`src/rtl/keccak_rho_pi_seq_pkg.sv`:
```
// Shared constants, types and lookup tables for the Keccak rho+pi sequencer.
package keccak_rho_pi_seq_pkg;

   localparam int LANE_W  = 64;
   localparam int N_LANES = 25;
   localparam int CNT_W   = 5;
   localparam int ROT_W   = 6;

   localparam logic [CNT_W-1:0] LAST_LANE = 5'd24;

   typedef enum logic {
      S_LOAD,
      S_EMIT
   } state_e;

   // One ROM word: which input lane feeds output lane j, and by how much it rotates.
   typedef struct packed {
      logic [CNT_W-1:0] src;
      logic [ROT_W-1:0] rot;
   } rom_entry_t;

   // Rotation offsets r[x,y], indexed by input lane i = x + 5y.
   localparam logic [ROT_W-1:0] RHO_OFFS [N_LANES] = '{
      6'd0,  6'd1,  6'd62, 6'd28, 6'd27,
      6'd36, 6'd44, 6'd6,  6'd55, 6'd20,
      6'd3,  6'd10, 6'd43, 6'd25, 6'd39,
      6'd41, 6'd45, 6'd15, 6'd21, 6'd8,
      6'd18, 6'd2,  6'd61, 6'd56, 6'd14
   };

   // Source input lane for each output lane j = X + 5Y: src = ((3Y + X) % 5) + 5X.
   localparam logic [CNT_W-1:0] PI_SRC [N_LANES] = '{
      5'd0,  5'd6,  5'd12, 5'd18, 5'd24,
      5'd3,  5'd9,  5'd10, 5'd16, 5'd22,
      5'd1,  5'd7,  5'd13, 5'd19, 5'd20,
      5'd4,  5'd5,  5'd11, 5'd17, 5'd23,
      5'd2,  5'd8,  5'd14, 5'd15, 5'd21
   };

endpackage

```
`src/rtl/keccak_rho_pi_seq_rho_pi_rom.sv`:
```
// Combinational lookup: output lane index -> {source lane, rotate amount}.
module keccak_rho_pi_seq_rho_pi_rom
   import keccak_rho_pi_seq_pkg::*;
(
   input  logic [CNT_W-1:0] lane_idx_i,
   output rom_entry_t       entry_o
);

   // Table lookup, guarded so out-of-range indices read as zero.
   always_comb begin
      // NOTE: default every output first so no path through the block infers a latch.
      entry_o = '0;
      if (lane_idx_i <= LAST_LANE) begin
         entry_o.src = PI_SRC[lane_idx_i];
         entry_o.rot = RHO_OFFS[PI_SRC[lane_idx_i]];
      end
   end

endmodule

```
`src/rtl/keccak_rho_pi_seq.sv`:
```
// Keccak rho+pi sequencer: buffers one 25-lane state, then streams out
// B[j] = ROL(A[src(j)], RHO[src(j)]) through a single shared 64-bit rotator.
module keccak_rho_pi_seq
   import keccak_rho_pi_seq_pkg::*;
(
   input  logic              clk,
   input  logic              rst,
   input  logic              in_valid_i,
   output logic              in_ready_o,
   input  logic [LANE_W-1:0] in_lane_i,
   output logic              out_valid_o,
   input  logic              out_ready_i,
   output logic [LANE_W-1:0] out_lane_o,
   output logic              out_last_o,
   output logic              busy_o
);

   state_e            state_q;
   logic [CNT_W-1:0]  in_cnt_q;
   logic [CNT_W-1:0]  out_cnt_q;
   logic [LANE_W-1:0] lane_buf_q [N_LANES];
   logic [LANE_W-1:0] out_lane_q;
   logic              out_valid_q;
   logic              out_last_q;

   rom_entry_t        rom_entry;
   logic [LANE_W-1:0] rot_src;
   logic [LANE_W-1:0] rot_shl;
   logic [LANE_W-1:0] rot_shr;
   logic [LANE_W-1:0] out_lane_d;
   logic              in_fire;
   logic              load_en;
   logic              done_fire;

   keccak_rho_pi_seq_rho_pi_rom u_rom (
      .lane_idx_i (out_cnt_q),
      .entry_o    (rom_entry)
   );

   assign in_fire   = (state_q == S_LOAD) && in_valid_i;
   assign done_fire = out_valid_q && out_ready_i && out_last_q;
   // Refill the output register when it is empty or being drained, but never
   // after the final lane has been loaded and is still waiting for its handshake.
   assign load_en   = (state_q == S_EMIT) && (!out_valid_q || out_ready_i)
                      && !(out_valid_q && out_last_q);

   // Shared rotator; a zero rotate must not shift right by the full lane width.
   always_comb begin
      rot_src    = lane_buf_q[rom_entry.src];
      rot_shl    = rot_src << rom_entry.rot;
      rot_shr    = (rom_entry.rot == '0) ? '0
                   : rot_src >> (7'd64 - {1'b0, rom_entry.rot});
      out_lane_d = rot_shl | rot_shr;
   end

   // Lane buffer: written in input order during S_LOAD.
   always_ff @(posedge clk) begin
      // NOTE: the buffer has no reset; its contents are always overwritten before being read.
      if (in_fire) begin
         lane_buf_q[in_cnt_q] <= in_lane_i;
      end
   end

   // Control FSM, counters and registered output lane.
   always_ff @(posedge clk) begin
      // NOTE: sequential state uses non-blocking assignments so all flops update together.
      if (rst) begin
         state_q     <= S_LOAD;
         in_cnt_q    <= '0;
         out_cnt_q   <= '0;
         out_valid_q <= 1'b0;
         out_last_q  <= 1'b0;
         out_lane_q  <= '0;
      end else begin
         case (state_q)
            S_LOAD: begin
               if (in_fire) begin
                  if (in_cnt_q == LAST_LANE) begin
                     in_cnt_q <= '0;
                     state_q  <= S_EMIT;
                  end else begin
                     in_cnt_q <= in_cnt_q + 1'b1;
                  end
               end
            end
            S_EMIT: begin
               if (load_en) begin
                  out_lane_q  <= out_lane_d;
                  out_last_q  <= (out_cnt_q == LAST_LANE);
                  out_valid_q <= 1'b1;
                  out_cnt_q   <= (out_cnt_q == LAST_LANE) ? '0 : out_cnt_q + 1'b1;
               end else if (done_fire) begin
                  out_valid_q <= 1'b0;
                  out_last_q  <= 1'b0;
                  out_cnt_q   <= '0;
                  state_q     <= S_LOAD;
               end
            end
            default: state_q <= S_LOAD;
         endcase
      end
   end

   assign in_ready_o  = (state_q == S_LOAD);
   assign busy_o      = (state_q == S_EMIT);
   assign out_valid_o = out_valid_q;
   assign out_lane_o  = out_lane_q;
   assign out_last_o  = out_last_q;

endmodule
```
`config.mk`:
```
export PLATFORM = ihp-sg13g2
export DESIGN_NAME = keccak_rho_pi_seq
export DESIGN_NICKNAME = d
export VERILOG_FILES = /design/src/rtl/keccak_rho_pi_seq_pkg.sv /design/src/rtl/keccak_rho_pi_seq_rho_pi_rom.sv /design/src/rtl/keccak_rho_pi_seq.sv
export SDC_FILE = /design/constraint.sdc
export NUM_CORES = 2
export LEC_CHECK = 0
export BUFFER_PORTS_ARGS = -buffer_cell sg13g2_buf_2
export CAP_MARGIN = 20
export CORE_ASPECT_RATIO = 0.5
export CORE_UTILIZATION = 55
export DETAILED_ROUTE_END_ITERATION = 16
export GPL_TIMING_DRIVEN = 0
export PLACE_DENSITY_LB_ADDON = 0.12
export SETUP_SLACK_MARGIN = 0.4
export SKIP_LAST_GASP = 1
export SLEW_MARGIN = 15
export SYNTH_ARGS = -nofsm -noshare
export SYNTH_HDL_FRONTEND = slang
export SYNTH_HIERARCHICAL = 1
export SYNTH_SLANG_ARGS = --single-unit
```
`constraint.sdc`:
```
create_clock -name clk -period 4.82 [get_ports clk]
set_input_delay 0.723 -clock clk [delete_from_list [all_inputs] [get_ports clk]]
set_output_delay 0.723 -clock clk [all_outputs]
set_load 0.02 [all_outputs]
```
==> flow_metrics.env <==
export IMPL_globalRouteOverflowTotal=0
export IMPL_slew_headroom=0.503
export IMPL_power_frac_comb=0.090
export IMPL_num_io_pins=136
export IMPL_antenna_found_initial=13
export IMPL_synthMuxAreaShare=0.307
export IMPL_grt_max_degree=9
export IMPL_path_clk_slew_ns=0.03
export IMPL_gp_congestion=0.696
export IMPL_nets=10171
export IMPL_cts_root_buf="buf_16"
export IMPL_pre_cts_ws_ns=-2.37
export IMPL_drv_fanout=1
export IMPL_ys_flop_type="dfrbpq_1"
export IMPL_fp_dieH_um=421
export IMPL_hold_path_depth=1
export IMPL_violations="max-fanout violations"
export IMPL_skew_ns=0.0244
export IMPL_critPathMaxStageDelay_ns=0.65
export IMPL_r2r_end="out_lane_o[40]$_SDFFE_PP0P_"
export IMPL_ys_ff_latch=1677
export IMPL_die_w_um=807
export IMPL_holdBufCountCts=0
export IMPL_cp_max_fo=8
export IMPL_synth_distinct_cells=40
export IMPL_drt_iter0_markers=8767
export IMPL_worst_slack_ns=0.246
export IMPL_dp_hpwl_um=449000
export IMPL_yosysMostFrequentCell="mux2_1"
export IMPL_fmax_ghz=0.219
export IMPL_synth_xor_area_share=0.000797
export IMPL_clock_sinks=1677
export IMPL_setup_viol=0
export IMPL_hold_viol=0
export IMPL_core_rowCount=101
export IMPL_synth_comb_area_leader="multiplexers"
export IMPL_core_area_um2=294000
export IMPL_placed_cells=9681
export IMPL_timing_final_crit_share=0.949
export IMPL_io_buffer_count=70
export IMPL_cts_buffer_depth=4
export IMPL_syn_avg_cell_area_um2=22.5
export IMPL_syn_inst=7290
export IMPL_tap_cells=0
export IMPL_worstMarginPinSlew_ns=1.25
export IMPL_netlist_area_um2=164000
export IMPL_synth_compound_area_frac=0.0476
export IMPL_finalNonFillerCells=10124
export IMPL_leakagePower_nw=7540
export IMPL_drc=0
export IMPL_die_area_um2=340000
export IMPL_r2r_slack_ns=0.25
export IMPL_drv_slew=0
export IMPL_cap_violations=0
export IMPL_critical_path_class="reg -> reg"
export IMPL_ff2ff_path_depth=27
export IMPL_routed_via_density=7.21
export IMPL_r2r_start="out_cnt_q[4]$_SDFFE_PP0P_"
export IMPL_swShare=0.184
export IMPL_gr_usage_all_layers=0.207
export IMPL_power_density_nw_per_um2=182
export IMPL_cp_arrival_ns=4.86
export IMPL_initial_utilization=0.556
export IMPL_hold_path_class="reg -> reg"
export IMPL_worstHoldEndpoint="lane_buf_q[10][35]$_DFFE_PP_"
export IMPL_p_switching_w=0.00661
export IMPL_power_frac_seq=0.563
export IMPL_clkPwrFrac=0.347
export IMPL_drive_above_1_share=0.103
export IMPL_routed_wl_um=571000
export IMPL_period_minus_slack_ns=4.57
export IMPL_timing_setup_tns_ns=0
export IMPL_area_growth_pct=20.9
export IMPL_numCtsBuffers=251
export IMPL_synth_top_area_share=0.501
export IMPL_p_int_w=0.0293
export IMPL_fin_util=0.673
export IMPL_grt_setup_unrepaired="yes"
export IMPL_critPathLaunchType="flop"
export IMPL_synth_area_leaders="dfrbpq_1 (50%), mux2_1 (24%), mux4_1 (6.3%)"
export IMPL_fin_area_um2=198000
export IMPL_clk_latency_ns=0.42
export IMPL_grt_first_pass_wirelength_um=739000
export IMPL_required_ns=5.11
export IMPL_yosysWarnings=4
export IMPL_post_drt_wl_per_cell_um=56.4
export IMPL_htreeDepth=5
export IMPL_hold_start="lane_buf_q[10][35]$_DFFE_PP_"
export IMPL_first_pass_iters=8
export IMPL_crit_top_cell="buf_8"
export IMPL_placed_area_um2=181000
export IMPL_critical_path_slowest_cell="a221oi_1"
export IMPL_synthSimpleGateAreaFrac=0.0757
export IMPL_status="finished with violations"
export IMPL_peakVddDrop_mv=8.23
export IMPL_synth_area_leader_cell="dfrbpq_1"
export IMPL_ant_nets=0
export IMPL_synthTopCellsByCount="mux2_1 (2202), dfrbpq_1 (1677), buf_1 (563)"
export IMPL_cts_tree="built"
export IMPL_grt_pass1_vias=69365
export IMPL_vias=73044
export IMPL_seq_area_frac_synth=0.501
export IMPL_crit_path_end_kind="flop"
## worst max-delay path, delay by kind of cell (launching register included)
family,cells,cell delay (ns)
AOI/OAI and AO/OA,5,1.16
buffers and inverters,17,2.18
DFF,1,0.20
muxes,1,0.28
and+or+nand+nor,4,0.56
## routing by layer
layer | routed length, um | vias to the layer above | global-route usage
Metal1 | - | 31910 | -
Metal2 | 218000 | 34701 | 0.409
Metal3 | 272000 | 5522 | 0.366
Metal4 | 62000 | 911 | 0.0407
Metal5 | 18700 | - | 0.0168
## power groups by stage
stage / registers (W) / clock network [W] / logic, W
finish: 0.0202 / 0.0125 / 0.00322
global route: 0.0203 / 0.0128 / 0.00331
CTS: 0.0202 / 0.0123 / 0.00302
detailed placement: 0.0204 / 0 / 0.00294
global placement: 0.0204 / 0 / 0.00286
floorplan: 0.0203 / 0 / 0.00198
## registers in the layout (all words and copies together) (netlist names)
| name | count |
|---|---|
| out_valid_o | 1 |
| out_last_o | 1 |
| in_cnt_q | 5 |
| busy_o | 1 |
| out_lane_o | 64 |
| lane_buf_q | 1600 |
| out_cnt_q | 5 |
## repair_timing
action / 4_1_cts / 5_1_grt
resized for setup: 409 / 132
setup endpoints to repair: 64 / 64
pin swaps: 52 / 47
setup buffers: 55 / 114
hold endpoints to repair: 0 / 0
## cell usage in the layout, fill, tap and decap left out, types with 4 or more instances in the layout
cell type  Yosys  layout
nor4_2        11      22
buf_1        563    1148
tiehi          1    1677
inv_2          3       5
and2_1        71      71
buf_2        175     309
nor3_1        62      56
or3_1         31      30
nor3_2         5      11
nor2b_1       27      25
nand3b_1      16      16
a21oi_1      171     165
nand2_1      197     192
nor4_1        79      68
antennanp      0       7
mux4_1       273     273
a221oi_1      99      99
a22oi_1      134     134
nor2_1       496     493
buf_4         69     132
mux2_2         0       4
buf_8        119     178
or4_1         58      56
inv_1         36      34
mux2_1      2202    2198
nand2_2        3       8
and4_1        15      14
and3_1        39      39
a21oi_2        4      10
o21ai_1      297     297
a21o_1        47      47
xnor2_1        6       6
dfrbpq_2       0       5
nand3_1       99      99
nand4_1       38      38
buf_16        29     337
nor2_2         4       7
nand2b_1      92      92
dfrbpq_1    1677    1672
or2_1         37      37
## worst max path at each step
stage,slack [ns],from,endpoint,depth (start not counted)
after global placement,0.39,out_cnt_q[3]$_SDFFE_PP0P_,out_lane_o[2]$_SDFFE_PP0P_,21
after CTS,0.38,out_cnt_q[3]$_SDFFE_PP0P_,out_lane_o[51]$_SDFFE_PP0P_,30
final,0.25,out_cnt_q[4]$_SDFFE_PP0P_,out_lane_o[40]$_SDFFE_PP0P_,27
after floorplan,2.18,out_cnt_q[3]$_SDFFE_PP0P_,out_lane_o[62]$_SDFFE_PP0P_,22
after global routing,0.27,out_cnt_q[2]$_SDFFE_PP0P_,out_cnt_q[4]$_SDFFE_PP0P_,54
after detailed placement,-2.37,out_cnt_q[4]$_SDFFE_PP0P_,out_lane_o[51]$_SDFFE_PP0P_,30
## cell families after synthesis
family	after synthesis
XOR/XNOR	9
other	1
buffers and inverters	994
multiplexers	2475
flip-flops	1677
AND/OR/NAND/NOR	1382
AO/OA/AOI/OAI	752
## cell type report
class	count	area, um^2
antenna	7	38.1
buffer	955	11400
clock buffer	265	12000
clock inverter	2	12.7
fill	12928	96400
inverter	39	238
multi-input combinational	4618	70900
sequential	1677	82200
tie	1677	12200
timing repair buffer	884	9160
## through the flow
step	hold slack, ns	power (W)
final	0.314	0.0360
after global routing	0.321	0.0364
after CTS	0.314	0.0355
after detailed placement	0.306	0.0233
after global placement	0.300	0.0232
after floorplan	0.297	0.0223
(Power assumes the default switching activity.)
